Note: the PDK is modified. The flow below ran on IHP SG13G2 with a modified .lib file, in which the cells' delays, pin capacitances and power were randomly rescaled. The results are therefore not those of the original IHP SG13G2. The other PDK files (.lef, .gds, wire RC) are unchanged.

`config.mk`:
```
export PLATFORM = ihp-sg13g2
export DESIGN_NAME = seg7_scan_bcd_counter
export DESIGN_NICKNAME = d
export VERILOG_FILES = /design/src/rtl/seg7_pkg.sv /design/src/rtl/seg7_scan_bcd_counter_bcd_digit.sv /design/src/rtl/seg7_scan_bcd_counter.sv
export SDC_FILE = /design/constraint.sdc
export NUM_CORES = 1
export LEC_CHECK = 0
export BUFFER_PORTS_ARGS = -buffer_cell sg13g2_buf_2
export CORE_MARGIN = 20
export CORE_UTILIZATION = 51
export CTS_BUF_LIST = sg13g2_buf_4
export CTS_CLUSTER_DIAMETER = 50
export DETAILED_ROUTE_END_ITERATION = 7
export LIB_FILES = /design/modified/sg13g2_stdcell_typ_1p20V_25C.lib
export PLACE_DENSITY = 0.8
export SLEW_MARGIN = 20
export SYNTH_ARGS = -nofsm -noshare
export SYNTH_HDL_FRONTEND = slang
export SYNTH_HIERARCHICAL = 1
export SYNTH_SLANG_ARGS = --single-unit
```
`constraint.sdc`:
```
create_clock -name clk -period 2.1 [get_ports clk]
set_clock_uncertainty 0.05 [all_clocks]
set_input_delay 0.21 -clock clk [delete_from_list [all_inputs] [get_ports clk]]
set_output_delay 0.21 -clock clk [all_outputs]
set_load 0.01 [all_outputs]
```
`src/rtl/seg7_pkg.sv`:
```
// rtl/seg7_pkg.sv - shared seven-segment codes, BCD width and helpers
// Purpose: segment code constants, BCD nibble width, load saturation and the
//          standard seven-segment decoder (segments a..g = bit 0..6, active high).
// Ports:   none (package)
package seg7_pkg;

  localparam int BCD_W = 4;

  localparam logic [6:0] SEG_0     = 7'b0111111;
  localparam logic [6:0] SEG_1     = 7'b0000110;
  localparam logic [6:0] SEG_2     = 7'b1011011;
  localparam logic [6:0] SEG_3     = 7'b1001111;
  localparam logic [6:0] SEG_4     = 7'b1100110;
  localparam logic [6:0] SEG_5     = 7'b1101101;
  localparam logic [6:0] SEG_6     = 7'b1111101;
  localparam logic [6:0] SEG_7     = 7'b0000111;
  localparam logic [6:0] SEG_8     = 7'b1111111;
  localparam logic [6:0] SEG_9     = 7'b1101111;
  localparam logic [6:0] SEG_BLANK = 7'b0000000;

  // Clamp an out-of-range load nibble to 9 so digits never hold a non-BCD code.
  function automatic logic [BCD_W-1:0] bcd_sat(input logic [BCD_W-1:0] nibble);
    return (nibble > 4'd9) ? 4'd9 : nibble;
  endfunction

  function automatic logic [6:0] seg7_decode(input logic [BCD_W-1:0] nibble);
    logic [6:0] code;
    case (nibble)
      4'd0:    code = SEG_0;
      4'd1:    code = SEG_1;
      4'd2:    code = SEG_2;
      4'd3:    code = SEG_3;
      4'd4:    code = SEG_4;
      4'd5:    code = SEG_5;
      4'd6:    code = SEG_6;
      4'd7:    code = SEG_7;
      4'd8:    code = SEG_8;
      4'd9:    code = SEG_9;
      default: code = SEG_BLANK;
    endcase
    return code;
  endfunction

endpackage

```
`src/rtl/seg7_scan_bcd_counter_bcd_digit.sv`:
```
// rtl/seg7_scan_bcd_counter_bcd_digit.sv - one decade (0..9) up/down counter stage
// Purpose: single BCD digit with carry/borrow chaining and parallel load.
// Ports:   clk, reset (async, active high), step (count enable for the chain),
//          up_dn (1 up / 0 down), load, load_d[3:0] (already saturated),
//          cin (lower digits all at their rollover value), q[3:0], cout.
module bcd_digit
  import seg7_pkg::*;
(
  input  logic             clk,
  input  logic             reset,
  input  logic             step,
  input  logic             up_dn,
  input  logic             load,
  input  logic [BCD_W-1:0] load_d,
  input  logic             cin,
  output logic [BCD_W-1:0] q,
  output logic             cout
);

  // cout is combinational on the pre-step value so the whole chain resolves
  // within the step cycle.
  assign cout = up_dn ? ((q == 4'd9) && cin) : ((q == 4'd0) && cin);

  always_ff @(posedge clk or posedge reset) begin
    if (reset) begin
      q <= '0;
    end else if (load) begin
      q <= load_d;
    end else if (step && cin) begin
      if (up_dn) q <= (q == 4'd9) ? 4'd0 : q + 4'd1;
      else       q <= (q == 4'd0) ? 4'd9 : q - 4'd1;
    end
  end

endmodule

```
`src/rtl/seg7_scan_bcd_counter.sv`:
```
// rtl/seg7_scan_bcd_counter.sv - prescaled N-digit BCD counter with 7-seg scan driver
// Purpose: decimal up/down counter stepped by a programmable prescaler, with
//          parallel load, wrap flag, leading-zero blanking and a multiplexed
//          seven-segment output stage.
// Ports:   clk, reset (async, active high), tick_cmp (prescaler terminal, 0 = MAX_COUNT),
//          en, up_dn, load, load_val (BCD, digit 0 in [3:0]), bcd_out, tick, wrap,
//          seg[6:0] (a..g), dp, digit_sel (one-hot).
module seg7_scan_bcd_counter
  import seg7_pkg::*;
#(
  parameter int               N_DIGITS  = 4,
  parameter int               CMP_W     = 32,
  parameter logic [CMP_W-1:0] MAX_COUNT = '1,
  parameter int               SCAN_DIV  = 1024,
  parameter int               LZB       = 1,
  parameter int               DP_POS    = 0
) (
  input  logic                      clk,
  input  logic                      reset,
  input  logic [CMP_W-1:0]          tick_cmp,
  input  logic                      en,
  input  logic                      up_dn,
  input  logic                      load,
  input  logic [BCD_W*N_DIGITS-1:0] load_val,
  output logic [BCD_W*N_DIGITS-1:0] bcd_out,
  output logic                      tick,
  output logic                      wrap,
  output logic [6:0]                seg,
  output logic                      dp,
  output logic [N_DIGITS-1:0]       digit_sel
);

  localparam int IDX_W = (N_DIGITS > 1) ? $clog2(N_DIGITS) : 1;
  localparam int SC_W  = $clog2(SCAN_DIV);

  // ---------------- prescaler ----------------
  logic [CMP_W-1:0] pcnt;
  logic [CMP_W-1:0] cmp;
  logic             period_end;
  logic             step;
  logic [N_DIGITS:0] carry;

  assign cmp        = (tick_cmp == '0) ? MAX_COUNT : tick_cmp;
  // >= rather than == so a lowered compare value ends the period right away.
  assign period_end = en && (pcnt >= cmp);
  assign step       = period_end && !load;

  always_ff @(posedge clk or posedge reset) begin
    if (reset) begin
      pcnt <= '0;
      tick <= 1'b0;
      wrap <= 1'b0;
    end else begin
      tick <= step;
      wrap <= step && carry[N_DIGITS];
      if (load || period_end) pcnt <= '0;
      else if (en)            pcnt <= pcnt + CMP_W'(1);
    end
  end

  // ---------------- digit chain ----------------
  logic [BCD_W-1:0] q [N_DIGITS];

  assign carry[0] = 1'b1;

  for (genvar g = 0; g < N_DIGITS; g++) begin : g_digit
    bcd_digit u_digit (
      .clk    (clk),
      .reset  (reset),
      .step   (step),
      .up_dn  (up_dn),
      .load   (load),
      .load_d (bcd_sat(load_val[BCD_W*g +: BCD_W])),
      .cin    (carry[g]),
      .q      (q[g]),
      .cout   (carry[g+1])
    );
    assign bcd_out[BCD_W*g +: BCD_W] = q[g];
  end

  // ---------------- scan rotation ----------------
  logic [SC_W-1:0]  scan_cnt;
  logic [IDX_W-1:0] idx;

  always_ff @(posedge clk or posedge reset) begin
    if (reset) begin
      scan_cnt <= '0;
      idx      <= '0;
    end else if (scan_cnt == SC_W'(SCAN_DIV - 1)) begin
      scan_cnt <= '0;
      idx      <= (idx == IDX_W'(N_DIGITS - 1)) ? '0 : idx + IDX_W'(1);
    end else begin
      scan_cnt <= scan_cnt + SC_W'(1);
    end
  end

  // ---------------- digit select, blanking, decode ----------------
  logic [N_DIGITS:0]   zero_from;  // zero_from[k]: digits k..N-1 are all zero
  logic [BCD_W-1:0]    nib;
  logic                blank_sel;
  logic                dp_c;
  logic [6:0]          seg_c;
  logic [N_DIGITS-1:0] sel_c;

  always_comb begin
    zero_from           = '0;
    zero_from[N_DIGITS] = 1'b1;
    for (int k = N_DIGITS - 1; k >= 0; k--) begin
      zero_from[k] = zero_from[k+1] && (q[k] == '0);
    end

    nib       = '0;
    blank_sel = 1'b0;
    dp_c      = 1'b0;
    for (int k = 0; k < N_DIGITS; k++) begin
      if (idx == IDX_W'(k)) begin
        nib       = q[k];
        blank_sel = (LZB != 0) && (k != 0) && zero_from[k];
        dp_c      = (k == DP_POS);
      end
    end

    seg_c = blank_sel ? SEG_BLANK : seg7_decode(nib);
    sel_c = N_DIGITS'(1) << idx;
  end

  // seg, dp and digit_sel share one register stage so they always change together.
  always_ff @(posedge clk or posedge reset) begin
    if (reset) begin
      seg       <= SEG_0;
      dp        <= (DP_POS == 0);
      digit_sel <= N_DIGITS'(1);
    end else begin
      seg       <= seg_c;
      dp        <= dp_c;
      digit_sel <= sel_c;
    end
  end

endmodule

```
`ihp-sg13g2_excerpts/config.mk`:
```
# Some lines of ihp-sg13g2/config.mk
# The design's config.mk overrides what is set with ?=.
export DONT_USE_CELLS += \
sg13g2_lgcp_1 \
sg13g2_sighold \
sg13g2_slgcp_1 \
sg13g2_dfrbp_2
export IO_PLACER_V ?= Metal2
export IO_PLACER_H ?= Metal3
export CORE_MARGIN ?= 17.5
export PLACE_DENSITY ?= 0.65
export MIN_ROUTING_LAYER    ?= Metal2
export MAX_ROUTING_LAYER    ?= Metal5
```
`ihp-sg13g2_excerpts/tech.lef`:
```
# Some lines of ihp-sg13g2/lef/sg13g2_tech.lef
LAYER Metal2
  TYPE ROUTING ;
  DIRECTION VERTICAL ;
  PITCH 0.48 ;
  WIDTH 0.20 ;
END Metal2
LAYER Metal3
  TYPE ROUTING ;
  DIRECTION HORIZONTAL ;
  PITCH 0.42 ;
  WIDTH 0.20 ;
END Metal3
LAYER Metal4
  TYPE ROUTING ;
  DIRECTION VERTICAL ;
  PITCH 0.48 ;
  WIDTH 0.20 ;
END Metal4
LAYER Metal5
  TYPE ROUTING ;
  DIRECTION HORIZONTAL ;
  PITCH 0.42 ;
  WIDTH 0.20 ;
END Metal5
# Some lines of ihp-sg13g2/lef/sg13g2_stdcell.lef
SITE CoreSite
  CLASS CORE ;
  SIZE 0.48 BY 3.78 ;
END CoreSite
```
`ihp-sg13g2_excerpts/setRC.tcl`:
```
# Some lines of ihp-sg13g2/setRC.tcl
# Resistance in kohm and capacitance in pF, per um of wire. Final timing uses extracted values instead.
set_layer_rc -layer Metal2 -resistance 2.53519E-03 -capacitance 1.69121E-04
set_layer_rc -layer Metal3 -resistance 1.54329E-03 -capacitance 1.82832E-04
set_layer_rc -layer Metal4 -resistance 6.31424E-04 -capacitance 1.66454E-04
set_layer_rc -layer Metal5 -resistance 6.84051E-04 -capacitance 8.57431E-05
set_wire_rc -signal -resistance 2.07259E-03 -capacitance 1.73072E-04
set_wire_rc -clock -resistance 2.48603E-03 -capacitance 1.44812E-04
```
`ihp-sg13g2_excerpts/modified/cells.lib`:
```
/* modified .lib: these are not the original PDK's values */
/* Excerpt of the modified library that the flow read. Cells: for some kinds of gate, the type with
   the most instances after synthesis (run 1). It also covers part of the worst setup path after
   synthesis (run 1). Some of that path's arcs have their delay table, with only the index points
   near the path's slews and loads. Of an arc's conditions, only those that set its delay on the
   path are kept. The other tables are samples, cut to their first index points. Everything else is
   left out. */
/* /design/modified/sg13g2_stdcell_typ_1p20V_25C.lib (modified) */
library (sg13g2_stdcell_typ_1p20V_25C) {
  delay_model : table_lookup;
  capacitive_load_unit (1,pf);
  leakage_power_unit : "1pW";
  time_unit : "1ns";
  voltage_unit : "1V";
  nom_voltage : 1.2;
  power_lut_template (POWER_7x7ds1) {
    variable_1 : input_transition_time;
    variable_2 : total_output_net_capacitance;
  }
  lu_table_template (TIMING_DELAY_7x7ds1) {
    variable_1 : input_net_transition;
    variable_2 : total_output_net_capacitance;
  }
  power_lut_template (passive_POWER_7x1ds1) {
    variable_1 : input_transition_time;
  }
  cell (sg13g2_a21oi_1) {
    area : 9.072;
    cell_leakage_power : 156.833;
    pin (Y) {
      direction : "output";
      function : "!((A1*A2)+B1)";
    }
    pin (A1) {
      direction : "input";
      capacitance : 0.002381;
      rise_capacitance : 0.00235888;
      fall_capacitance : 0.00240312;
    }
    pin (A2) {
      direction : "input";
      capacitance : 0.0024091;
      rise_capacitance : 0.0024457;
      fall_capacitance : 0.0023725;
    }
    pin (B1) {
      direction : "input";
      capacitance : 0.00227385;
      rise_capacitance : 0.00232955;
      fall_capacitance : 0.00221815;
    }
  }
  cell (sg13g2_a221oi_1) {
    area : 14.5152;
    pin (Y) {
      direction : "output";
      function : "!((A1*A2)+(B1*B2)+C1)";
      timing () {
        related_pin : "B2";
        timing_sense : negative_unate;
        timing_type : combinational;
        when : "(A1 * !A2 * B1 * !C1)";
        cell_rise (TIMING_DELAY_7x7ds1) {
          index_1 ("0.0186, 0.0966, 0.174");
          index_2 ("0.001, 0.0234");
          values ( \
            "0.101969, 0.291555", \
            "0.129454, 0.320711", \
            "0.149615, 0.346124" \
          );
        }
      }
    }
    pin (A1) {
      direction : "input";
      capacitance : 0.00234357;
      rise_capacitance : 0.00232359;
      fall_capacitance : 0.00236356;
    }
    pin (A2) {
      direction : "input";
      capacitance : 0.00237195;
      rise_capacitance : 0.0024101;
      fall_capacitance : 0.00233381;
    }
    pin (B1) {
      direction : "input";
      capacitance : 0.00231038;
      rise_capacitance : 0.00230381;
      fall_capacitance : 0.00231695;
    }
    pin (B2) {
      direction : "input";
      capacitance : 0.00238627;
      rise_capacitance : 0.00243735;
      fall_capacitance : 0.00233519;
    }
    pin (C1) {
      direction : "input";
      capacitance : 0.00225616;
      rise_capacitance : 0.00231736;
      fall_capacitance : 0.00219496;
    }
  }
  cell (sg13g2_and2_1) {
    area : 9.072;
    cell_leakage_power : 143.114;
    pin (X) {
      direction : "output";
      function : "(A*B)";
      timing () {
        related_pin : "B";
        timing_sense : positive_unate;
        timing_type : combinational;
        cell_fall (TIMING_DELAY_7x7ds1) {
          index_1 ("0.0966, 0.174");
          index_2 ("0.001, 0.0234");
          values ( \
            "0.0769191, 0.122463", \
            "0.095481, 0.14209" \
          );
        }
      }
    }
    pin (A) {
      direction : "input";
      capacitance : 0.00221203;
      rise_capacitance : 0.0022136;
      fall_capacitance : 0.00221044;
    }
    pin (B) {
      direction : "input";
      capacitance : 0.00220642;
      rise_capacitance : 0.00225286;
      fall_capacitance : 0.00215998;
    }
  }
  cell (sg13g2_buf_1) {
    area : 7.2576;
    cell_leakage_power : 111.42;
    pin (X) {
      direction : "output";
      function : "A";
    }
    pin (A) {
      direction : "input";
      capacitance : 0.002535;
      rise_capacitance : 0.00256786;
      fall_capacitance : 0.00250214;
    }
  }
  cell (sg13g2_buf_8) {
    area : 23.5872;
    pin (X) {
      direction : "output";
      function : "A";
      timing () {
        related_pin : "A";
        timing_sense : positive_unate;
        timing_type : combinational;
        cell_fall (TIMING_DELAY_7x7ds1) {
          index_1 ("0.0186, 0.0966");
          index_2 ("0.001, 0.1872");
          values ( \
            "0.0453894, 0.0925805", \
            "0.0721426, 0.120205" \
          );
        }
      }
    }
    pin (A) {
      direction : "input";
      capacitance : 0.00959367;
      rise_capacitance : 0.00975391;
      fall_capacitance : 0.00943345;
    }
  }
  cell (sg13g2_dfrbpq_1) {
    area : 48.9888;
    cell_leakage_power : 490.095;
    pin (Q) {
      direction : "output";
      function : "IQ";
      timing () {
        related_pin : "CLK";
        timing_sense : non_unate;
        timing_type : rising_edge;
        cell_rise (TIMING_DELAY_7x7ds1) {
          index_1 ("0.0186, 0.0966");
          index_2 ("0.001, 0.0234");
          values ( \
            "0.171943, 0.243712", \
            "0.213271, 0.285672" \
          );
        }
      }
    }
    pin (CLK) {
      direction : "input";
      capacitance : 0.00238192;
      rise_capacitance : 0.00255364;
      fall_capacitance : 0.00218159;
      internal_power () {
        rise_power (passive_POWER_7x1ds1) {
          index_1 ("0.0186, 0.0966");
          values ( \
            "0.00850604, 0.00820859" \
          );
        }
      }
    }
    pin (D) {
      direction : "input";
      capacitance : 0.00122087;
      rise_capacitance : 0.0012122;
      fall_capacitance : 0.00122956;
    }
    pin (RESET_B) {
      direction : "input";
      capacitance : 0.00437453;
      rise_capacitance : 0.00438307;
      fall_capacitance : 0.00436741;
    }
    ff (IQ,IQN) {
      clear : "RESET_B'";
      clocked_on : "CLK";
      next_state : "D";
    }
  }
  cell (sg13g2_inv_1) {
    area : 5.4432;
    cell_leakage_power : 120.966;
    pin (Y) {
      direction : "output";
      function : "!(A)";
      timing () {
        related_pin : "A";
        timing_sense : negative_unate;
        timing_type : combinational;
        cell_rise (TIMING_DELAY_7x7ds1) {
          index_1 ("0.0186, 0.0966");
          index_2 ("0.001, 0.0234, 0.039");
          values ( \
            "0.0135727, 0.056032, 0.0845704", \
            "0.02629, 0.0840701, 0.113746" \
          );
        }
      }
    }
    pin (A) {
      direction : "input";
      capacitance : 0.00263805;
      rise_capacitance : 0.00268566;
      fall_capacitance : 0.00259045;
    }
  }
  cell (sg13g2_mux4_1) {
    area : 38.1024;
    cell_leakage_power : 683.513;
    pin (X) {
      direction : "output";
      function : "(A0*(!S0*!S1))+(A1*(S0*!S1))+(A2*(!S0*S1))+(A3*(S0*S1))";
      timing () {
        related_pin : "A0";
        timing_sense : positive_unate;
        timing_type : combinational;
        cell_rise (TIMING_DELAY_7x7ds1) {
          index_1 ("0.0186, 0.0966, 0.174");
          index_2 ("0.001, 0.0234, 0.039");
          values ( \
            "0.151242, 0.238893, 0.288356", \
            "0.187491, 0.275289, 0.324772", \
            "0.217803, 0.306645, 0.35615" \
          );
        }
      }
    }
    pin (A0) {
      direction : "input";
      capacitance : 0.00283805;
      rise_capacitance : 0.0028824;
      fall_capacitance : 0.0027937;
    }
    pin (A1) {
      direction : "input";
      capacitance : 0.00281493;
      rise_capacitance : 0.00285656;
      fall_capacitance : 0.00277332;
    }
    pin (A2) {
      direction : "input";
      capacitance : 0.00283667;
      rise_capacitance : 0.00287926;
      fall_capacitance : 0.00279409;
    }
    pin (A3) {
      direction : "input";
      capacitance : 0.00289967;
      rise_capacitance : 0.00294106;
      fall_capacitance : 0.00285826;
    }
    pin (S0) {
      direction : "input";
      capacitance : 0.00841376;
      rise_capacitance : 0.0100273;
      fall_capacitance : 0.00680024;
    }
    pin (S1) {
      direction : "input";
      capacitance : 0.00511841;
      rise_capacitance : 0.00517477;
      fall_capacitance : 0.00506206;
    }
  }
  cell (sg13g2_nand2_1) {
    area : 7.2576;
    cell_leakage_power : 96.6823;
    pin (Y) {
      direction : "output";
      function : "!(A*B)";
    }
    pin (A) {
      direction : "input";
      capacitance : 0.00282821;
      rise_capacitance : 0.00286909;
      fall_capacitance : 0.00278734;
    }
    pin (B) {
      direction : "input";
      capacitance : 0.00291856;
      rise_capacitance : 0.00303411;
      fall_capacitance : 0.002803;
    }
  }
  cell (sg13g2_nand3_1) {
    area : 9.072;
    pin (Y) {
      direction : "output";
      function : "!(A*B*C)";
      timing () {
        related_pin : "C";
        timing_sense : negative_unate;
        timing_type : combinational;
        cell_fall (TIMING_DELAY_7x7ds1) {
          index_1 ("0.174, 0.3294");
          index_2 ("0.001, 0.0234");
          values ( \
            "0.0679245, 0.170124", \
            "0.0838093, 0.200892" \
          );
        }
      }
    }
    pin (A) {
      direction : "input";
      capacitance : 0.00282217;
      rise_capacitance : 0.00285743;
      fall_capacitance : 0.00278692;
    }
    pin (B) {
      direction : "input";
      capacitance : 0.0029493;
      rise_capacitance : 0.00305261;
      fall_capacitance : 0.00284599;
    }
    pin (C) {
      direction : "input";
      capacitance : 0.00291959;
      rise_capacitance : 0.00303825;
      fall_capacitance : 0.00280093;
    }
  }
  cell (sg13g2_nand4_1) {
    area : 10.8864;
    pin (Y) {
      direction : "output";
      function : "!(A*B*C*D)";
      timing () {
        related_pin : "D";
        timing_sense : negative_unate;
        timing_type : combinational;
        cell_fall (TIMING_DELAY_7x7ds1) {
          index_1 ("0.0966, 0.174");
          index_2 ("0.001, 0.0234");
          values ( \
            "0.0739799, 0.19719", \
            "0.08602, 0.213136" \
          );
        }
      }
    }
    pin (A) {
      direction : "input";
      capacitance : 0.00281361;
      rise_capacitance : 0.00284442;
      fall_capacitance : 0.00278279;
    }
    pin (B) {
      direction : "input";
      capacitance : 0.00295013;
      rise_capacitance : 0.00304484;
      fall_capacitance : 0.00285542;
    }
    pin (C) {
      direction : "input";
      capacitance : 0.00296849;
      rise_capacitance : 0.00307565;
      fall_capacitance : 0.00286133;
    }
    pin (D) {
      direction : "input";
      capacitance : 0.00293935;
      rise_capacitance : 0.00305884;
      fall_capacitance : 0.00281987;
    }
  }
  cell (sg13g2_nor2_1) {
    area : 7.2576;
    cell_leakage_power : 106.142;
    pin (Y) {
      direction : "output";
      function : "!(A+B)";
    }
    pin (A) {
      direction : "input";
      capacitance : 0.00288865;
      rise_capacitance : 0.00286157;
      fall_capacitance : 0.00291572;
    }
    pin (B) {
      direction : "input";
      capacitance : 0.00277311;
      rise_capacitance : 0.00284313;
      fall_capacitance : 0.00270307;
    }
  }
  cell (sg13g2_nor3_1) {
    area : 9.072;
    pin (Y) {
      direction : "output";
      function : "!(A+B+C)";
      timing () {
        related_pin : "C";
        timing_sense : negative_unate;
        timing_type : combinational;
        cell_rise (TIMING_DELAY_7x7ds1) {
          index_1 ("0.0186, 0.0966");
          index_2 ("0.0234, 0.039");
          values ( \
            "0.23799, 0.365041", \
            "0.265348, 0.392897" \
          );
        }
      }
    }
    pin (A) {
      direction : "input";
      capacitance : 0.00286043;
      rise_capacitance : 0.00282162;
      fall_capacitance : 0.00289923;
    }
    pin (B) {
      direction : "input";
      capacitance : 0.00287115;
      rise_capacitance : 0.00286202;
      fall_capacitance : 0.00288029;
    }
    pin (C) {
      direction : "input";
      capacitance : 0.00275382;
      rise_capacitance : 0.00282737;
      fall_capacitance : 0.00268027;
    }
  }
  cell (sg13g2_o21ai_1) {
    area : 9.072;
    cell_leakage_power : 186.161;
    pin (Y) {
      direction : "output";
      function : "!((A1+A2)*B1)";
      timing () {
        related_pin : "A1";
        timing_sense : negative_unate;
        timing_type : combinational;
        cell_fall (TIMING_DELAY_7x7ds1) {
          index_1 ("0.0186, 0.0966");
          index_2 ("0.001, 0.0234");
          values ( \
            "0.0454158, 0.138556", \
            "0.071748, 0.173024" \
          );
        }
      }
      internal_power () {
        related_pin : "B1";
        rise_power (POWER_7x7ds1) {
          index_1 ("0.0186, 0.0966, 0.174");
          index_2 ("0.001, 0.0234");
          values ( \
            "0.00160531, 0.00209212", \
            "0.00145993, 0.00186839", \
            "0.00160048, 0.00173127" \
          );
        }
      }
    }
    pin (A1) {
      direction : "input";
      capacitance : 0.00367499;
      rise_capacitance : 0.00377596;
      fall_capacitance : 0.00357402;
    }
    pin (A2) {
      direction : "input";
      capacitance : 0.00364125;
      rise_capacitance : 0.00384502;
      fall_capacitance : 0.00343749;
    }
    pin (B1) {
      direction : "input";
      capacitance : 0.0034985;
      rise_capacitance : 0.00359659;
      fall_capacitance : 0.00340041;
    }
  }
  cell (sg13g2_or2_1) {
    area : 9.072;
    cell_leakage_power : 216.003;
    pin (X) {
      direction : "output";
      function : "(A+B)";
      timing () {
        related_pin : "A";
        timing_sense : positive_unate;
        timing_type : combinational;
        cell_rise (TIMING_DELAY_7x7ds1) {
          index_1 ("0.0186, 0.0966");
          index_2 ("0.001, 0.0234, 0.039");
          values ( \
            "0.057494, 0.124788, 0.169089", \
            "0.095401, 0.163229, 0.207584" \
          );
        }
      }
    }
    pin (A) {
      direction : "input";
      capacitance : 0.0017775;
      rise_capacitance : 0.0017707;
      fall_capacitance : 0.0017843;
    }
    pin (B) {
      direction : "input";
      capacitance : 0.00165393;
      rise_capacitance : 0.00169125;
      fall_capacitance : 0.00161659;
    }
  }
  cell (sg13g2_tiehi) {
    area : 7.2576;
    cell_leakage_power : 106.842;
    pin (L_HI) {
      direction : "output";
      function : "1";
    }
  }
  cell (sg13g2_xnor2_1) {
    area : 14.5152;
    cell_leakage_power : 344.738;
    pin (Y) {
      direction : "output";
      function : "!(A^B)";
      timing () {
        related_pin : "A";
        timing_sense : non_unate;
        timing_type : combinational;
        cell_rise (TIMING_DELAY_7x7ds1) {
          index_1 ("0.0186, 0.0966, 0.174");
          index_2 ("0.001, 0.0234, 0.039");
          values ( \
            "0.0505884, 0.173366, 0.257003", \
            "0.0762022, 0.203282, 0.287257", \
            "0.0921139, 0.229121, 0.313822" \
          );
        }
      }
      internal_power () {
        related_pin : "B";
        rise_power (POWER_7x7ds1) {
          index_1 ("0.0186, 0.0966, 0.174");
          index_2 ("0.001, 0.0234");
          values ( \
            "0.00875013, 0.00871376", \
            "0.00837922, 0.00855263", \
            "0.00838536, 0.00856797" \
          );
        }
      }
    }
    pin (A) {
      direction : "input";
      capacitance : 0.0053407;
      rise_capacitance : 0.00537223;
      fall_capacitance : 0.00530917;
    }
    pin (B) {
      direction : "input";
      capacitance : 0.00483389;
      rise_capacitance : 0.00485413;
      fall_capacitance : 0.00481366;
    }
  }
}
```
(results with the modified .lib)
# == Word level (Yosys, flattened, before mapping) ==
# Memory sizes are Yosys's and may differ from the RTL's.
# Cells that the tools add are included.
# totals
in_bits,53
reg_bits,74
romBits,112
mem_count,1
output_inout_bits,30
# classes
addsub,11
reduce_logical,27
order_cmp,5
muxes,45
n_eq_ne,8
shift,1
# memory_table
memory,depth,word_bits,read_ports,rd_ports_with_merged_regs,wr,line_no,source
(name not given),16,7,1,0,0,seg7_pkg.sv:28,case (nibble)
# op_table
op,count
two-way mux 4 bit,28
two-way mux 32 bit,3
"adder 32 x 1 -> 32 bit, second input constant",1
greater-or-equal comparator 32 bit,1
logical NOT 32 bit,1
"adder 4 x 1 -> 4 bit, second input constant",4
"== test 4 bit, second input constant",4
"> comparator 4 bit, second input constant",4
logical NOT 4 bit,4
"subtractor 4 x 1 -> 4 bit, second input constant",4
logical AND 1 bit,14
two-way mux 1 bit,11
"adder 10 x 1 -> 10 bit, second input constant",1
"== test 10 bit, second input constant",1
two-way mux 10 bit,1
nonzero test 2 bit,5
two-way mux 7 bit,1
"== test 2 bit, second input constant",2
"<< shifter 1 x 2 -> 4 bit, first input constant",1
"adder 2 x 1 -> 2 bit, second input constant",1
"== test 2 x 1 -> 1 bit, second input constant",1
logical NOT 2 bit,1
two-way mux 2 bit,1
logical NOT 1 bit,1
logical OR 1 bit,1

# == Depth between registers and ports, before layout ==
# Gate-level depths: netlist (run 1).
# logic_depth
ltp_word,9
mapped_depth,16
ltp_nobuf,13

# == Modules after synthesis ==
# The synthesis (run 1) kept the hierarchy.
# modules_own_cells
module,area_per_inst_um2,cells_each,instances,seq_area_each_um2
seg7_scan_bcd_counter,6974.3,476,1,2792.4
bcd_digit,591.4,47,4,196.0

# == Worst setup path after synthesis (run 1) ==
# Ideal clock, no wire load.
# synth_path
path_type,input to register
from,input tick_cmp[26]
to,register g_digit[3].u_digit.q[3]
arrival_ns,1.808
path_buffers,3
setup_ns,0.141
stages,16
setup_slack_ns,0.101
cell_sequence,buf_8 nor4_2 nand4_1 buf_4 nor2_2 buf_4 o21ai_1 a221oi_1 nand3_1 nor3_1 a221oi_1 nor3_1 nand2_1 and2_1 nor4_1 a22oi_1
# synth_via
elab_chain_len,7
# synth_lines
item,line_no,source
start: declaration,seg7_scan_bcd_counter.sv:20,"input logic [CMP_W-1:0] tick_cmp,"
logical NOT 32 bit,seg7_scan_bcd_counter.sv:43,assign cmp = (tick_cmp == '0) ? MAX_COUNT : tick_cmp;
two-way mux 32 bit (*),seg7_scan_bcd_counter.sv:43,
greater-or-equal comparator 32 bit (*),seg7_scan_bcd_counter.sv:45,assign period_end = en && (pcnt >= cmp);
logical AND 1 bit (*),seg7_scan_bcd_counter.sv:45,
logical AND 1 bit (*),seg7_scan_bcd_counter.sv:46,assign step = period_end && !load;
via step,seg7_scan_bcd_counter.sv:40,logic step;
logical AND 1 bit (*),seg7_scan_bcd_counter_bcd_digit.sv:29,end else if (step && cin) begin
nonzero test 2 bit (no line) (*),n/a,
end signal: assignment,seg7_scan_bcd_counter_bcd_digit.sv:28,q <= load_d;
end signal: assignment,seg7_scan_bcd_counter_bcd_digit.sv:30,if (up_dn) q <= (q == 4'd9) ? 4'd0 : q + 4'd1;
end signal: assignment,seg7_scan_bcd_counter_bcd_digit.sv:31,else q <= (q == 4'd0) ? 4'd9 : q - 4'd1;
end: declaration,seg7_scan_bcd_counter_bcd_digit.sv:16,"output logic [BCD_W-1:0] q,"
# Mark *: on every way through the listed nets, which the timed path passes. The rest lies on a longest branch.
# A chain may end at the register's enable or synchronous reset.

# == Worst setup path in the final report (run 1) ==
# layout_path
from,register pcnt[19]
to,register g_digit[0].u_digit.q[3]
# layout_via
elab_chain_len,4
# layout_lines
item,line_no,source
start: declaration,seg7_scan_bcd_counter.sv:37,logic [CMP_W-1:0] pcnt;
start signal: assignment,seg7_scan_bcd_counter.sv:57,else if (en) pcnt <= pcnt + CMP_W'(1);
greater-or-equal comparator 32 bit,seg7_scan_bcd_counter.sv:45,
logical AND 1 bit,seg7_scan_bcd_counter.sv:45,
logical AND 1 bit,seg7_scan_bcd_counter.sv:46,
via step,seg7_scan_bcd_counter.sv:40,
nonzero test 2 bit (no line),n/a,
end signal: assignment,seg7_scan_bcd_counter_bcd_digit.sv:28,
end signal: assignment,seg7_scan_bcd_counter_bcd_digit.sv:30,
end signal: assignment,seg7_scan_bcd_counter_bcd_digit.sv:31,
end: declaration,seg7_scan_bcd_counter_bcd_digit.sv:16,
# The timed path passes the listed nets, and every way through them passes these cells.

# == The excerpt's cells in the synthesized netlist (run 1) ==
# synth_cell_usage
lib_cell,count,area_um2
dfrbpq_1,73,3576.2
inv_1,68,370.1
nor2_1,58,420.9
o21ai_1,55,499.0
nand2_1,52,377.4
xnor2_1,35,508.0
a21oi_1,29,263.1
nand3_1,29,263.1
nand4_1,17,185.1
and2_1,15,136.1
nor3_1,14,127.0
a221oi_1,11,159.7
buf_1,11,79.8
or2_1,7,63.5
mux4_1,4,152.4
buf_8,2,47.2
tiehi,1,7.3
types not in the excerpt (18),183,2104.0
all cells,664,9339.8

# == Slew, load and delay along the worst setup path after synthesis (run 1) ==
# Ideal clock, no wire load.
# synth_launch
path_type,input to register
port_arrival_ns,0.2100
# synth_arcs
lib_cell,pins,edges,in_slew_ns,load_pF,cell_delay_ns,out_arrival_ns
buf_8,A -> X,fall -> fall,0.0000,0.0235,0.0447,0.2547
nor4_2,C -> Y,fall -> rise,0.0171,0.0053,0.1086,0.3633
nand4_1,D -> Y,rise -> fall,0.0992,0.0040,0.0907,0.4540
buf_4,A -> X,fall -> fall,0.0626,0.0189,0.0692,0.5232
nor2_2,B -> Y,fall -> rise,0.0222,0.0043,0.0393,0.5624
buf_4,A -> X,rise -> rise,0.0343,0.0295,0.0739,0.6363
o21ai_1,A1 -> Y,rise -> fall,0.0336,0.0023,0.0561,0.6924
a221oi_1,B2 -> Y,fall -> rise,0.0352,0.0112,0.1941,0.8865
nand3_1,C -> Y,rise -> fall,0.1969,0.0058,0.0927,0.9792
nor3_1,A -> Y,fall -> rise,0.0585,0.0023,0.0945,1.0737
a221oi_1,C1 -> Y,rise -> fall,0.0688,0.0089,0.0612,1.1349
nor3_1,C -> Y,fall -> rise,0.0958,0.0263,0.2890,1.4238
nand2_1,A -> Y,rise -> fall,0.3338,0.0159,0.1361,1.5600
and2_1,B -> X,fall -> fall,0.1060,0.0028,0.0829,1.6428
nor4_1,C -> Y,fall -> rise,0.0190,0.0024,0.1068,1.7496
a22oi_1,B2 -> Y,rise -> fall,0.0995,0.0012,0.0584,1.8080
# synth_capture
arrival_ns,1.8080
required_time_ns,1.9092
setup_slack_ns,0.1011

(results with the modified .lib)
==> key figures, run 1 <==
CTS
  • Clock sinks: 73
  • Root Buffer: buf_4
  • Hold buffers post-CTS: 0
  • Worst-Skew Late Latency: 0.20 ns
  • CTS Buffer Depth: 2
  • Clock Pin Slew Worst Setup and Hold Paths: ~0.030 ns
  • H-tree levels: 4
  • CTS tree: built
  • CTS buffer count: 17

Setup path
  • Max stage delay on crit path: 0.22 ns
  • Reg2reg end: g_digit[0].u_digit/q[3]$_DFFE_PP0P_
  • Critical Path AT: 1.97 ns
  • Critical Path Sink Type: flop
  • Required @ worst endpoint: 2.11 ns
  • FF-to-FF setup slack: between 0.1 and 0.15 ns
  • R2R cell count: 14
  • Critical-path top delay cell: dfrbpq_1
  • Critical Path, Cell by Cell: xnor2_1 > nand3_1 > nor4_1 > mux2_1 > nand2_1 > or4_1 > a21oi_1 > a221oi_1 > nor3_2 > buf_2 > nand2_1 > and2_1 > nor4_1 > a22oi_1
  • Reg-to-reg critical path startpoint: pcnt[19]$_DFFE_PP0P_
  • Critical path startpoint category: flop
  • CP max FO: 6
  • Crit Path Category: reg2reg

Timing
  • Max-fanout violation count: 1
  • Final setup viols: 0
  • Slew Limit Fails: 0
  • Rel. slew slack: 87.4%
  • Final hold viol count: 0
  • Tcrit/Tclk final: 93.6%
  • Tightest Pin Transition: 0.317 ns
  • Setup TNS: 0 ns
  • Unrepaired setup endpoints after global routing: no
  • Minimum clock period: 1.97 ns
  • Fmax: between 500 and 600 MHz

Route
  • Drc violations: 0
  • Final wirelength: 20000 um
  • Vias: ~5.2k
  • DR vias/cell: 6.45
  • Initial DRC Count: 299
  • WL/cell: 24.7 um
  • ANT nets after route: 0
  • Drt pass-1 iters: 4

Synthesis
  • Seq/Total Area, Yosys: 38.3%
  • Cell area after synthesis: approximately 9300 um^2
  • Yosys reg bits: 73
  • Most common cell in the synthesized netlist: dfrbpq_1
  • Syn Inst Count: 664
  • Syn avg cell area: roughly 14 um^2
  • Synth area leader: dfrbpq_1
  • Synth warn: 7
  • Share of the synthesized area in the top cell type: a little under two fifths
  • Top FF cell, synth: dfrbpq_1
  • Top post-synthesis cells by area: dfrbpq_1 (38%), xnor2_1 (5.4%), o21ai_1 (5.3%)
  • Cell variety after synth: 35
  • Post-synth top cells: dfrbpq_1 (73), inv_1 (68), nor2_1 (58)

Final layout
  • P&R area growth vs syn: 13.8%
  • Layout Cells excl Fill: 811
  • NumNets Final: 859
  • Share of cells above drive strength 1: 16.4%
  • Fill cells: a little under 1k
  • Layout Cell Area excl Fill: roughly 11000 um^2
  • N_diodes: 0

Floorplan
  • Die height: 175 um
  • I/O pins: 83
  • DIE AREA: 30700 um^2
  • Horiz. Die Dim: 175 um
  • Initial Util: 52.3%
  • Rows: 35
  • Core Box Area: 17800 um^2
  • Num tapcells: 0

Hold path
  • Hold Path Class: in2reg
  • Hold Path Origin: load_val[15]
  • Hold-critical path depth: 3
  • Hold Path End: g_digit[3].u_digit/q[3]$_DFFE_PP0P_

Power
  • Total power: 2.46 mW
  • Leak: 840 nW
  • VDD IR max: about 0.0030 V
  • Power density over the cells: between 200 and 250 nW/um^2

Placed design
  • Cell area after placement: 10300 um^2
  • Dpl cells: 785
  • Dpl hpwl: 16600 um
  • Buffers on Ports: 82
  • Placer congestion estimate: 0.543

Run status
  • Status: finished with violations
  • Failing checks: max-fanout violations

Global route
  • Largest net degree at the start of global routing: 17
  • Tot GR Track Use: under 10%
  • First-pass GRT wire length: approximately 32000 um
  • GRT Residual Overflow: 0
  • Antenna violations before repair: 0
  • Vias in the first global route: 5077

Run
  • # Max-Cap Violations: 0
-- metrics by stage --
stage	util, %	setup slack (ns)	hold WS [ns]
floorplan	-	0.101	0.224
global placement	57.8	0.0513	0.235
detailed placement	57.8	-0.0488	0.239
CTS	59.4	0.0962	0.106
global route	59.6	0.00428	0.0964
finish	59.6	0.133	0.121
-- power breakdown --
group,switching [mW],internal (mW),total [mW]
sequential,0.0284,1.48,1.51
clock,0.300,0.293,0.593
combinational,0.212,0.143,0.355
-- cell families after synthesis --
logic type / share of synthesized area (%)
compound gates: 12.8
xor+xnor: 8.08
buf+inv: 6.08
flops: 38.3
mux: 2.02
other cells: 0.0777
simple gates: 32.7
-- placed cells by master, fill, tap and decap left out, types with 4 or more instances in the layout --
master and instances:
buf_2 85, a221oi_1 11, o21ai_1 55, nand2_1 52, buf_1 54, buf_4 18
nand3b_1 6, dfrbpq_1 71, nor2_1 58, nor2b_1 31, a22oi_1 19, or2_2 4
and2_1 15, xnor2_1 35, nor4_1 16, mux4_1 4, nor4_2 8, nor3_2 5
or2_1 7, nand4_1 17, and4_1 7, nand3_1 29, nand2b_1 43, nor3_1 13
nor2_2 10, xor2_1 17, inv_1 75, a21oi_1 29, a21o_1 5
-- critical path: cells and delay by family (launching register included) --
family                    cells  cell delay (ns)
AOI/OAI and AO/OA             3             0.29
buffers and inverters         1             0.11
DFF                           1             0.22
and+or+nand+nor               8             0.86
muxes                         1             0.18
xor gates and xnor gates      1             0.11
-- area by class of cell --
cell class | instances | area (um^2) | share of cell area [%]
clock buffer | 17 | 247 | 2.32
timing repair buffer | 140 | 1180 | 11.1
sequential | 73 | 3580 | 33.7
tie | 3 | 21.8 | 0.205
inverter | 68 | 370 | 3.48
clock inverter | 7 | 38.1 | 0.358
multi-input combinational | 503 | 5200 | 48.9
-- registers in the layout, indices dropped and copies added (netlist names) --
signal / flops
digit_sel: 4
g_digit.u_digit/q: 16
idx: 2
pcnt: 32
scan_cnt: 10
seg: 7
tick: 1
wrap: 1
-- metal layers --
layer / global-route usage (%) / vias up / routed length [um]
Metal1: - / 2616 / -
Metal2: 22.8 / 2374 / 10300
Metal3: 13.0 / 240 / 8440
Metal4: 0.692 / 0 / 1270
Metal5: 0 / - / 0
-- timing repair --
item,in CTS,in global routing
endpoints found under the setup margin,0,13
setup buffers,0,2
resized for setup,0,3
-- worst max-delay path by stage --
stage | startpoint | to | slack, ns | cells after the start
after floorplan | tick_cmp[26] | g_digit[3].u_digit/q[3]$_DFFE_PP0P_ | 0.10 | 16
after global placement | tick_cmp[26] | g_digit[0].u_digit/q[3]$_DFFE_PP0P_ | 0.05 | 16
after detailed placement | tick_cmp[26] | g_digit[0].u_digit/q[3]$_DFFE_PP0P_ | -0.05 | 16
after CTS | pcnt[0]$_DFFE_PP0P_ | g_digit[1].u_digit/q[3]$_DFFE_PP0P_ | 0.1 | 14
after global routing | pcnt[3]$_DFFE_PP0P_ | g_digit[1].u_digit/q[1]$_DFFE_PP0P_ | 0.004 | 15
final | pcnt[19]$_DFFE_PP0P_ | g_digit[0].u_digit/q[3]$_DFFE_PP0P_ | 0.13 | 14
Note: power is estimated with default switching activity, not from simulation.
==> run 2: changes to the inputs <==
--- a/config.mk
+++ b/config.mk
@@ -12,7 +12,7 @@
 export CTS_CLUSTER_DIAMETER = 50
 export DETAILED_ROUTE_END_ITERATION = 7
 export LIB_FILES = /design/modified/sg13g2_stdcell_typ_1p20V_25C.lib
-export PLACE_DENSITY = 0.8
+export PLACE_DENSITY = 0.77
 export SLEW_MARGIN = 20
 export SYNTH_ARGS = -nofsm -noshare
 export SYNTH_HDL_FRONTEND = slang
==> constraint.sdc (replaced) <==
create_clock -name clk -period 1.87 [get_ports clk]
set_clock_uncertainty 0.05 [all_clocks]
set_input_delay 0.187 -clock clk [delete_from_list [all_inputs] [get_ports clk]]
set_output_delay 0.187 -clock clk [all_outputs]
set_load 0.01 [all_outputs]
(results with the modified .lib)
==> run 2 against run 1 <==
  * Sequential power grew 12%
  * Setup slack worse by 0.12 ns
  * Power up 14%
  * Design area rose by 6.4%
  * Largest power group unchanged
  * Global-route usage up 0.19 points
  * Final cell count up 7.0%
  * The flow still finishes with violations (max-fanout violations)
  * Non-clock buffer count grew 57
  * Register-to-register slack got worse by 0.07 ns
  * Utilization is 3.8 points higher
==> key figures, run 2 (synthesized netlist as in run 1, its figures left out) <==
Route
  • Drc violations: 0 (unchanged)
  • Drt pass-1 iters: 4 (unchanged)
  • WL/cell: 23.7 um (-3.9%)
  • ANT nets after route: 0 (unchanged)
  • Final wirelength: 20600 um (+2.8%)
  • DR vias/cell: 6.15 (-4.7%)
  • Vias: 5337 (+2.0%)
  • Initial DRC Count: 309 (+3.3%)

CTS
  • H-tree levels: 4 (unchanged)
  • Hold buffers post-CTS: 0 (unchanged)
  • CTS buffer count: 17 (unchanged)
  • Clock sinks: 73 (unchanged)
  • CTS Buffer Depth: 2 (unchanged)
  • Worst-Skew Late Latency: 0.20 ns (about the same)
  • Clock Pin Slew Worst Setup and Hold Paths: 0.03 ns (about the same)
  • CTS tree: built
  • Root Buffer: buf_4

Setup path
  • CP max FO: 7 (+1)
  • Required @ worst endpoint: 1.88 ns (-0.23 ns)
  • Crit Path Category: in2reg
  • Critical path startpoint category: input pin
  • Critical Path Sink Type: flop
  • Critical Path AT: 1.87 ns (-0.10 ns)

Final layout
  • Largest regs: pcnt (32), g_digit.u_digit/q (16), scan_cnt (10)
  • Fill cells: 925 (-4.6%)
  • Share of cells above drive strength 1: 20.3% (+3.9 points)
  • Layout Cell Area excl Fill: 11300 um^2 (+6.4%)
  • NumNets Final: 916 (+6.6%)
  • Register area: 3590 um^2 (+0.20%)
  • Largest Register: pcnt
  • Largest register FFs: 32 (unchanged)
  • Area of the multi-input gates: 5340 um^2 (+2.8%)
  • N_diodes: 0 (unchanged)
  • P&R area growth vs syn: 21.1%
  • Most frequent cells in the layout: buf_1 (95), buf_2 (93), inv_1 (75)
  • Commonest non-fill, non-tap cell in the layout: buf_1

Power
  • Total power: 2.80 mW (+14%)
  • Power density over the cells: 247 nW/um^2 (+6.9%)
  • Leak: 771 nW (-8.2%)
  • VDD IR max: 0.00327 V (+7.8%)

Timing
  • Worst setup margin: 0.00945 ns (-0.124 ns)
  • Fmax: about 540 MHz
  • Rel. slew slack: 86.0% (-1.3 points)
  • Slew Limit Fails: 0 (unchanged)
  • Unrepaired setup endpoints after global routing: yes
  • Tcrit/Tclk final: 99.5%
  • Max-fanout violation count: 1 (unchanged)
  • Final setup viols: 0 (unchanged)
  • Final hold viol count: 0 (unchanged)
  • Minimum clock period: 1.86 ns
  • Tightest Pin Transition: 0.350 ns (+0.0334 ns)

Run
  • # Max-Cap Violations: 0 (unchanged)

Placed design
  • Dpl hpwl: 16500 um (-0.50%)
  • Buffers on Ports: 82 (unchanged)
  • Cell area after placement: 10800 um^2 (+4.2%)
  • Pre-CTS setup slack: -0.253 ns (-0.204 ns)
  • Placer congestion estimate: 0.549 (+1.1%)

Floorplan
  • Num tapcells: 0 (unchanged)
  • Core Box Area: 17800 um^2 (unchanged)
  • DIE AREA: 30700 um^2 (unchanged)
  • Rows: 35 (unchanged)
  • Initial Util: 52.3% (unchanged)
  • Die height: 175 um (unchanged)
  • Horiz. Die Dim: 175 um (unchanged)
  • I/O pins: 83 (unchanged)

Global route
  • Antenna violations before repair: 0 (unchanged)
  • Tot GR Track Use: 9.00% (+0.19 points)
  • First-pass GRT wire length: 32700 um (+2.7%)
  • GRT Residual Overflow: 0 (unchanged)
  • Largest net degree at the start of global routing: 17 (unchanged)
  • Vias in the first global route: 5284 (+4.1%)

Run status
  • Status: finished with violations
  • Failing checks: max-fanout violations

Hold path
  • Hold Path Class: in2reg
==> run 2: cell types whose count changed in the layout (fill, tap and decap cells not counted), moves of 4 or more <==
cell / before / now
buf_1: 54 / 95
dfrbpq_2: 2 / 6
buf_2: 85 / 93
nor2_2: 10 / 17
nor4_1: 16 / 9
nor2_1: 58 / 51
dfrbpq_1: 71 / 67
nor4_2: 8 / 15
buf_8: 0 / 5
==> run 2: final timing paths <==
check	slack, ns	startpoint	to	depth (start not counted)
max in group asynchronous	1.11	reset	seg[1]$_DFF_PP1_	5
worst max-delay path	0.009	tick_cmp[8]	g_digit[0].u_digit/q[0]$_DFFE_PP0P_	19
worst min-delay path	0.09	load	tick$_DFF_PP0_	2
min in group asynchronous	0.19	reset	scan_cnt[9]$_DFF_PP0_	2
worst min register to register	0.25	scan_cnt[4]$_DFF_PP0_	scan_cnt[4]$_DFF_PP0_	1
worst max register to register	0.06	pcnt[3]$_DFFE_PP0P_	g_digit[0].u_digit/q[0]$_DFFE_PP0P_	14
==> run 2: routing by layer <==
metal | wire (um) | up-vias | GRT usage (%) | share of wire, %
Metal1 | - | 2732 | - | -
Metal2 | 11100 | 2420 | 23.9 | 54
Metal3 | 8580 | 181 | 13.3 | 42
Metal4 | 887 | 4 | 0.118 | 4.3
Metal5 | 24 | - | 0 | 0.12
==> run 2: where the power goes <==
group | total, mW | internal, mW | switching (mW)
Sequential | 1.69 | 1.66 | 0.0289
Clock | 0.672 | 0.329 | 0.342
Combinational | 0.433 | 0.176 | 0.256
Total | 2.80 | 2.17 | 0.627
==> run 2: what timing repair did <==
item	in CTS	in global routing
gates resized for setup	0	42
setup buffers	1	4
endpoints found under the setup margin	7	32
pin swaps	1	31
==> run 2: area by class of cell <==
class | instances | area share (%)
Clock buffer | 17 | 2.18
Clock inverter | 7 | 0.337
Inverter | 68 | 3.27
Multi-Input combinational cell | 503 | 47.2
Sequential cell | 73 | 31.7
Tie cell | 3 | 0.192
Timing Repair Buffer | 197 | 15.1
==> run 2: stage by stage <==
stage	std cells	hold WS (ns)	utilization [%]	TNS [ns]
2_1_floorplan	666	0.216	-	0
3_3_place_gp	839	0.235	60.3	-2.57
3_5_place_dp	839	0.239	60.3	-5.23
4_1_cts	864	0.0877	61.9	0
5_1_grt	868	0.0748	63.4	-0.345
6_report	868	0.0880	63.4	0
==> run 2: worst max-delay path, cell delays in order <==
cell and delay (ns):
buf_2 0.05, nor4_2 0.14, buf_2 0.09, nand4_1 0.06, buf_2 0.08, nor2_2 0.06
buf_2 0.06, buf_2 0.07, nor2_1 0.04, xnor2_1 0.08, or4_1 0.23, a21oi_2 0.06
a221oi_1 0.11, nor3_2 0.14, buf_4 0.11, nand2_2 0.05, buf_8 0.06, xor2_1 0.09
o21ai_1 0.09
